$ cat src/rtl/gf2m_pkg.sv
// gf2m_pkg: shared FSM states and size helpers for the GF(2^M) digit-serial multiplier
package gf2m_pkg;
  typedef enum logic [1:0] {IDLE, RUN, DONE} state_t;
  function automatic int ceil_div(input int x, input int y);
    return (x + y - 1) / y;
  endfunction
  function automatic int cnt_w(input int n);
    return n > 1 ? $clog2(n) : 1;
  endfunction
endpackage

$ cat src/rtl/gf2m_digit_step.sv
// gf2m_digit_step: one digit step, reduce((acc*x^D) ^ (a*digit)) mod f(x)
module gf2m_digit_step #(
  parameter int M = 40,
  parameter int D = 8,
  parameter logic [M-1:0] POLY = 40'h0000000039
) (
  input  logic [M-1:0] acc,
  input  logic [M-1:0] a,
  input  logic [D-1:0] digit,
  output logic [M-1:0] nxt
);
  localparam logic [M+D-1:0] F = (M+D)'({1'b1, POLY});
  logic [M+D-1:0] s;
  logic [M+D-1:0] ax;
  always_comb begin
    ax = (M+D)'(a);
    s = {acc, {D{1'b0}}};
    for (int i = 0; i < D; i++) s = digit[i] ? s ^ (ax << i) : s;
    for (int j = D - 1; j >= 0; j--) s = s[M+j] ? s ^ (F << j) : s;
    nxt = s[M-1:0];
  end
endmodule

$ cat src/rtl/gf2m_digit_mult.sv
// gf2m_digit_mult: digit-serial GF(2^M) polynomial-basis multiplier, MSD first, valid/ready both sides
module gf2m_digit_mult
  import gf2m_pkg::*;
#(
  parameter int M = 40,
  parameter int D = 8,
  parameter logic [M-1:0] POLY = 40'h0000000039
) (
  input  logic         clk,
  input  logic         reset,
  input  logic         in_valid,
  output logic         in_ready,
  input  logic [M-1:0] a,
  input  logic [M-1:0] b,
  output logic         out_valid,
  input  logic         out_ready,
  output logic [M-1:0] c
);
  localparam int N = ceil_div(M, D);
  localparam int CW = cnt_w(N);
  state_t state, nxt_state;
  logic [M-1:0] acc, a_q, acc_nxt;
  logic [N*D-1:0] b_q;
  logic [CW-1:0] cnt;
  logic [D-1:0] digit;
  assign digit = b_q[D*int'(cnt) +: D];
  gf2m_digit_step #(.M(M), .D(D), .POLY(POLY)) u_step (
    .acc(acc),
    .a(a_q),
    .digit(digit),
    .nxt(acc_nxt)
  );
  always_comb begin
    nxt_state = state == IDLE ? (in_valid ? RUN : IDLE)
              : state == RUN  ? (cnt == '0 ? DONE : RUN)
              : (out_ready ? IDLE : DONE);
    in_ready = state == IDLE;
    out_valid = state == DONE;
    c = acc;
  end
  always_ff @(posedge clk or negedge reset) begin
    if (!reset) begin
      state <= IDLE;
      acc <= '0;
      a_q <= '0;
      b_q <= '0;
      cnt <= '0;
    end else begin
      state <= nxt_state;
      if (state == IDLE && in_valid) begin
        a_q <= a;
        b_q <= (N*D)'(b);
        acc <= '0;
        cnt <= CW'(N - 1);
      end else if (state == RUN) begin
        acc <= acc_nxt;
        cnt <= cnt == '0 ? cnt : cnt - CW'(1);
      end
    end
  end
endmodule

$ cat config.mk
export PLATFORM = ihp-sg13g2
export DESIGN_NAME = gf2m_digit_mult
export DESIGN_NICKNAME = d
export VERILOG_FILES = /design/src/rtl/gf2m_pkg.sv /design/src/rtl/gf2m_digit_step.sv /design/src/rtl/gf2m_digit_mult.sv
export SDC_FILE = /design/constraint.sdc
export NUM_CORES = 1
export LEC_CHECK = 0
export ABC_CLOCK_PERIOD_IN_PS = 3000
export BUFFER_PORTS_ARGS = -buffer_cell sg13g2_buf_2
export CORE_UTILIZATION = 40
export DETAILED_ROUTE_END_ITERATION = 7
export GPL_TIMING_DRIVEN = 1
export PLACE_DENSITY_LB_ADDON = 0.05
export SLEW_MARGIN = 5
export SYNTH_ARGS = -nofsm -noshare
export SYNTH_HDL_FRONTEND = slang
export SYNTH_SLANG_ARGS = --single-unit
$ cat constraint.sdc
create_clock -name clk -period 3 [get_ports clk]
set_input_delay 0.6 -clock clk [delete_from_list [all_inputs] [get_ports clk]]
set_output_delay 0.6 -clock clk [all_outputs]
set_load 0.02 [all_outputs]
==> run metrics, run 1 <==
status complete, but fails checks; failing checks max-fanout violations; drc violations 0; TAP cells 0; setup TNS 0 ps; Clock Sinks 125; CP arrival approximately 2600 ps; Setup-failing EPs final 0; Synth warnings 1; DRT iter0 DRCs around 340; maximum clock path buffer count 3; CP Class reg -> reg; Hold Crit Depth 2; WL final roughly 40 mm; Gate Count Post-Synth between 1k and 1.5k; dpl hpwl around 31 mm; Hold Violations, Final 0; drt wl/cell a little over 30 um; IO buf count 125; clock skew 10.9 ps; Worst-Skew Late Latency 380 ps; Starting Density 0.408; Reg2Reg Launch Point cnt[1]; Seq/Total Area, Yosys 0.355; Die W roughly 240 um; main combinational cell family by area after synthesis XOR/XNOR gates; layout cell share with drive strength beyond 1 0.140; n_diodes 0; largest net degree at the start of global routing 17; worst min path class reg -> reg; post-synthesis mux area share 0.0967; max-fanout violation count 1; #FFs+latches synth 125; CTS resizes 0; Worst Path Required 3240 ps; CTS tree done; worst min-delay path endpoint c[1]; Slew Viols, Final 0; post-synthesis simple-gate area fraction 0.171; Root Buffer buf_8; xor/xnor cell area share of the yosys netlist 0.287; Layout area overhead 16.0%; core outline area between 0.04 and 0.05 mm^2; Synth Net Count about 1.2k; initial antenna violation count 0; Tightest Pin Transition between 500 and 600 ps; CP Capture Type flop; min cycle time layout roughly 2400 ps; row cnt 54; post-synthesis cell type count 25; compound-cell area share of the yosys netlist 0.0382; Num CTS Buffers 49; IO Pins 126; post-route ant nets 0; startpoint types flop; vias in the first global route ~8.3k; Worst slew margin 0.767; RSZ-0062 raised after global routing no; drt pass-1 iters 4; global-route wire length before repair 61.0 mm; gr ovfl total 0; Final #Nets approximately 1.4k; setup bufs post-CTS 0; Fmax achieved around 0.42 GHz; CP max FO 8; Mapped Area roughly 0.017 mm^2; max_cap viols 0; GRT Overall Usage 0.0923; Via-to-Cell Ratio 5.78; CTS clk-pin slew, worst paths approximately 30 ps; flop-to-flop setup slack approximately 600 ps; final worst-path cycle share 0.800; detailed-route via count between 7k and 8k; GP Congestion between 0.5 and 0.6; min-delay src c[1]; reg2reg path depth 11; reg2reg end c[11]; H-tree depth 5; chip height ~240 um; Avg Inst Size Synth approximately 15 um^2; cts hold-fix bufs 0; crit path from cnt[1]; total die area about 0.06 mm^2
## per-layer routing
metal   global-route usage  vias up  wire (um)  part of all wire
Metal2               0.225     3613      21400              0.53
Metal4             0.00193        0       1020             0.025
Metal3               0.149       97      18300              0.45
Metal1                   -     4030          -                 -
Metal5                   0        -          0                 0
## synth_stat cells
cell      number  area (um^2)
nor3_1         2         18.1
buf_4         10          145
nor2_1         6         43.5
nand3b_1       2         25.4
buf_1         64          464
a22oi_1        6         65.1
and2_1         3         27.2
a21oi_2        3         43.5
nor2b_2        1         12.7
xor2_1        55          798
dfrbpq_1     125         6120
o21ai_1       49          445
nor2_2         1         10.9
nand2_1      362         2630
nand3_1        3         27.2
buf_2         21          191
inv_1          6         32.7
nor2b_1        4         36.3
nand2b_1       8         72.6
nand2_2        5         54.4
a221oi_1       3         43.5
mux2_1        92         1670
buf_8          3         70.8
xnor2_1      286         4150
a21oi_1        7         63.5
## cells in the final DEF, fill, tap and decap left out, types with 4 or more instances in the layout
master    Yosys  final
a21oi_1       7      7
a22oi_1       6      6
buf_1        64    129
buf_16        0     16
buf_2        21    128
buf_8         3     33
dfrbpq_1    125    125
inv_1         6      9
mux2_1       92     92
nand2_1     362    362
nand2_2       5      5
nand2b_1      8      8
nor2_1        6      6
nor2b_1       4      4
o21ai_1      49     49
xnor2_1     286    286
xor2_1       55     55
## per-stage QoR
step | setup WS, ps | cells | instance area (um^2) | hold WS (ps) | utilization
after global placement | 658 | 1287 | 18500 | 306 | 0.437
after global routing | 403 | 1339 | 20000 | 327 | 0.473
after detailed placement | 629 | 1287 | 18500 | 310 | 0.437
after CTS | 614 | 1339 | 20000 | 315 | 0.473
after floorplan | 1330 | 1127 | 17300 | 283 | -
final | 599 | 1339 | 20000 | 311 | 0.473
## kinds of logic (layout without fill, tap and decap cells)
kind of cell	count (synthesis)	in the layout
buf+inv	104	316
simple gates	397	397
xor+xnor	341	341
mux	92	92
compound gates	68	68
flops	125	125
## flip-flops by register name (all words and copies together) (netlist names)
name   cells
a_q       40
b_q       40
c         40
cnt        3
state      2
## area by class of cell
cell class / instances / area (um^2)
fill: 2552 / 22300
clock buffer: 49 / 1500
inverter: 6 / 32.7
multi-input combinational: 898 / 10200
clock inverter: 3 / 16.3
timing repair buffer: 258 / 2110
sequential: 125 / 6120
## worst max-delay path, stage by stage, from the launching register on
cell,delay (ps)
dfrbpq_1,210
buf_1,200
nor2b_1,230
a22oi_1,120
o21ai_1,480
buf_1,240
buf_1,210
nand2_1,100
xnor2_1,110
xnor2_1,110
xnor2_1,140
o21ai_1,100
## how the worst max path moves through the flow
stage | to | slack, ps | cells past startpoint
after floorplan | c[4] | 1330 | 11
after global placement | c[22] | 660 | 12
after detailed placement | c[22] | 630 | 12
after CTS | c[22] | 610 | 11
after global routing | c[22] | 400 | 11
final | c[11] | 600 | 11
Power of run 1 is left out: the tool's default activity adds up to more than one toggle a clock period on the data nets, which glitch-free logic cannot reach.
==> run 2: changes to the inputs <==
--- a/config.mk
+++ b/config.mk
@@ -5,7 +5,7 @@
 export SDC_FILE = /design/constraint.sdc
 export NUM_CORES = 1
 export LEC_CHECK = 0
-export ABC_CLOCK_PERIOD_IN_PS = 3000
+export ABC_CLOCK_PERIOD_IN_PS = 2100
 export BUFFER_PORTS_ARGS = -buffer_cell sg13g2_buf_2
 export CORE_UTILIZATION = 40
 export DETAILED_ROUTE_END_ITERATION = 7
==> constraint.sdc (replaced) <==
create_clock -name clk -period 2.1 [get_ports clk]
set_input_delay 0.42 -clock clk [delete_from_list [all_inputs] [get_ports clk]]
set_output_delay 0.42 -clock clk [all_outputs]
set_load 0.02 [all_outputs]
==> run 2 against run 1 <==
  * The flow still finishes with violations (max-fanout violations)
  * Wire length decreased by 1.7%
  * Utilization rose by 1.2 points
  * Via count fell by 0.30%
  * Fmax up 23%
  * Critical path depth is 2 higher
  * Cell area increased by 2.5%
  * Non-clock buffer count increased by 48
  * Register-to-register slack got worse by 450 ps
  * Final cell count is 3.6% higher
  * Die area stayed put
  * Largest cell class unchanged
  * Highest routed layer unchanged
==> run metrics, run 2 (synthesis results as in run 1) <==
commonest non-fill, non-tap cell in the layout nand2_1; row cnt 54; commonest cells after routing, fill and taps aside nand2_1, xnor2_1, buf_2; Starting Density 0.408; CTS clk-pin slew, worst paths roughly 30 ps; Layout area overhead 18.9%; CTS tree done; Worst slew margin 0.892; DRT iter0 DRCs slightly above 300; Hold WS ~220 ps; footprint of the multi-input gates roughly 0.010 mm^2; TAP cells 0; placed inst area ~0.019 mm^2; Clock Sinks between 100 and 150; dpl hpwl 31.1 mm; CP Class reg -> reg; Seq. cell area between 0.006 and 0.007 mm^2; Tightest Pin Transition roughly 270 ps; Final #Nets 1470; Setup-failing EPs final 0; cts hold-fix bufs 0; GRT Overall Usage 0.0909; IO buf count 125; chip height ~240 um; post-layout instance area slightly above 0.02 mm^2; Slew Viols, Final 0; RSZ-0062 raised after global routing no; Fillers between 2k and 3k; max-fanout violation count 1; Reg2Reg Launch Point cnt[1]; gr ovfl total 0; layout cell share with drive strength beyond 1 0.164; crit path from cnt[1]; Hold Violations, Final 0; Num CTS Buffers a little under 50; startpoint types flop; IO Pins around 130; Worst-Skew Late Latency around 380 ps; final worst-path cycle share 0.928; WL final ~40 mm; max_cap viols 0; Root Buffer buf_8; CP max FO 8; CP arrival 2190 ps; H-tree depth 5; GP Congestion approximately 0.5; vias in the first global route roughly 8.3k; total die area 0.0589 mm^2; Fmax achieved 0.513 GHz; status complete, but fails checks; Die W 243 um; drt wl/cell 28.8 um; worst min path class in -> reg; core outline area roughly 0.042 mm^2; Via-to-Cell Ratio ~5.6; drt pass-1 iters 4; largest net degree at the start of global routing 17; setup TNS 0 ps; CP Capture Type flop; detailed-route via count just under 8k; clock skew around 9.5 ps; maximum clock path buffer count 3; min cycle time layout 1950 ps; drc violations 0; Cell Count, Final, Fillers Out about 1.4k; min-delay src a[5]; n_diodes 0; failing checks max-fanout violations; post-route ant nets 0; DP Cell Count between 1k and 1.5k; Worst Path Required between 2000 and 2500 ps; global-route wire length before repair a little over 60 mm; initial antenna violation count 0
==> run 2: worst paths after layout <==
check	to	slack (ps)	cells after the start
hold / removal	a_q[5]	220	3
min in group asynchronous	a_q[9]	320	1
setup reg to reg	c[29]	150	13
hold reg to reg	a_q[8]	310	1
max in group asynchronous	a_q[32]	1210	3
setup / recovery	c[29]	150	13
==> run 2: through the flow <==
step / worst slack (ps) / util
after floorplan: 430 / -
after global placement: 17.0 / 0.443
after detailed placement: -17.6 / 0.443
after CTS: 7.20 / 0.480
after global routing: 5.16 / 0.485
final: 150 / 0.485
==> run 2: area by class of cell <==
cell class | count | share of cell area
clock buffer | 49 | 0.0733
clock inverter | 3 | 0.000796
inverter | 6 | 0.00159
multi-input combinational | 898 | 0.499
sequential | 125 | 0.299
timing repair buffer | 306 | 0.127
==> run 2: per-layer routing <==
layer   vias up  part of all wire  wire (um)  global-route usage
Metal1     4132                 -          -                   -
Metal2     3505              0.53      21100               0.219
Metal3       80              0.46      18300               0.150
Metal4        0             0.015        599            0.000593
Metal5        -                 0          0                   0
==> run 2: repair_timing <==
action                                  CTS  global route
setup buffers                             4            20
endpoints found under the setup margin    9            39
resized for setup                         1            16
gates cloned                              0             0
pin swaps                                 2            10
==> run 2: worst max-delay path, cell delays in order, from the launching register on <==
cell and delay (ps):
dfrbpq_2 220, buf_4 130, nor2b_1 170, nand3b_1 130, nand2_2 80, buf_1 90, buf_1 70, buf_1 130
buf_1 210, nand2_1 100, xnor2_1 120, xnor2_1 140, xnor2_1 130, o21ai_1 90
Power of run 2 is left out for the same reason.
==> run 3: changes to the inputs <==
--- a/config.mk
+++ b/config.mk
@@ -10,7 +10,6 @@
 export CORE_UTILIZATION = 40
 export DETAILED_ROUTE_END_ITERATION = 7
 export GPL_TIMING_DRIVEN = 1
-export PLACE_DENSITY_LB_ADDON = 0.05
 export SLEW_MARGIN = 5
 export SYNTH_ARGS = -nofsm -noshare
 export SYNTH_HDL_FRONTEND = slang
==> run 3 against run 2 <==
  * The flow still finishes with violations (max-fanout violations)
  * Fmax decreased by 1.7%
  * Critical path type unchanged
  * Global-route usage decreased by 0.28 points
  * Count of clock-buffer cells in the layout unchanged
  * Register-to-register slack got worse by 30 ps
==> run metrics, run 3 (synthesis results as in run 1) <==
drc violations 0; Via-to-Cell Ratio 5.71; largest net degree at the start of global routing 17; maximum clock path buffer count 3; final worst-path cycle share 0.944; CP cell instances buf_4 > mux2_1 > a221oi_1 > a21oi_2 > buf_1 > nand2_1 > xor2_1 > xnor2_1 > xnor2_1 > xor2_1 > xnor2_1 > o21ai_1; post-route ant nets 0; DP Cell Count 1303; Die W 243 um; Clock Sinks 125; initial antenna violation count 0; Root Buffer buf_8; CP Capture Type flop; CP dominant cell by count xnor2_1; CTS tree done; Hold WS 224 ps; Hold Violations, Final 0; critical path's top delay family XOR/XNOR gates; drt pass-1 iters 4; startpoint types flop; DRT iter0 DRCs a little under 400; total die area 0.0589 mm^2; reg2reg end c[4]; Worst-Skew Late Latency between 300 and 400 ps; Reg2Reg Launch Point cnt[2]; CP max-delay cell a221oi_1; drt wl/cell between 20 and 30 um; n_diodes 0; Critical Path Sink c[4]; Final #Nets 1441; Setup-failing EPs final 0; max-fanout violation count 1; Num CTS Buffers between 40 and 50; chip height 243 um; CP arrival about 2200 ps; Layout Utilization 0.479; CTS clk-pin slew, worst paths about 30 ps; Fillers 2543; Worst Path Required between 2000 and 2500 ps; Levels on crit path 12; core outline area roughly 0.042 mm^2; worst min path class in -> reg; CP Class reg -> reg; global-route wire length before repair a little under 60 mm; CP max FO 8; gr ovfl total 0; GRT Overall Usage 0.0881; layout cell share with drive strength beyond 1 0.166; vias in the first global route between 8k and 9k; Worst path max stage delay 200 ps; Fmax achieved 0.504 GHz; WL final just under 40 mm; row cnt 54; post-layout instance area ~0.02 mm^2; clock skew between 10 and 15 ps; IO Pins about 130; max_cap viols 0; detailed-route via count roughly 7.8k; TAP cells 0; Tightest Pin Transition ~370 ps; Slew Viols, Final 0; Layout area overhead 17.6%; crit path from cnt[2]; IO buf count between 100 and 150; H-tree depth 5; Worst slew margin 0.851; GP Congestion around 0.53; Cell Count, Final, Fillers Out roughly 1.4k; flop-to-flop setup slack ~120 ps; Starting Density 0.408; placed inst area approximately 0.019 mm^2; reg2reg path depth 12; cts hold-fix bufs 0; failing checks max-fanout violations; commonest cells after routing, fill and taps aside nand2_1, xnor2_1, buf_2; WP buf/inv 2; dpl hpwl a little under 30 mm; min cycle time layout slightly below 2000 ps; status complete, but fails checks; commonest non-fill, non-tap cell in the layout nand2_1
-- run 3: area by class of cell --
class	instances	area [um^2]	area share
Sequential cell	125	6130	0.302
Timing Repair Buffer	277	2380	0.117
Inverter	6	32.7	0.00161
Multi-Input combinational cell	898	10200	0.505
Clock inverter	3	16.3	0.000805
Clock buffer	49	1500	0.0741
-- run 3: worst min path at each step --
stage | from | endpoint | depth (start not counted)
floorplan | state[1] | state[1] | 2
global placement | c[10] | c[10] | 2
detailed placement | c[10] | c[10] | 2
CTS | a[5] | a_q[5] | 3
global route | a[5] | a_q[5] | 3
finish | a[3] | a_q[3] | 3
-- run 3: worst reg2reg max path, stage delays in order (launching register included) --
cell and delay (ps):
dfrbpq_1 180, buf_4 130, mux2_1 190, a221oi_1 200
a21oi_2 130, buf_1 110, nand2_1 50, xor2_1 130
xnor2_1 110, xnor2_1 190, xor2_1 200, xnor2_1 120
o21ai_1 110
-- run 3: per-layer routing --
| metal | part of all wire | wire length (um) | GRT usage | vias up |
|---|---|---|---|---|
| Metal1 | - | - | - | 4070 |
| Metal2 | 0.51 | 19700 | 0.214 | 3493 |
| Metal3 | 0.46 | 17600 | 0.144 | 191 |
| Metal4 | 0.032 | 1240 | 0.000889 | 0 |
| Metal5 | 0 | 0 | 0 | - |
-- run 3: what timing repair did --
action,4_1_cts,5_1_grt
resized for setup,0,10
setup endpoints to repair,0,33
setup buffers,0,3
-- run 3: metrics by stage --
stage	TNS, ps	setup WS, ps
floorplan	0	430
global placement	0	126
detailed placement	0	96.4
CTS	0	23.4
global route	-8.59	-4.90
finish	0	117
Power of run 3 is left out for the same reason.
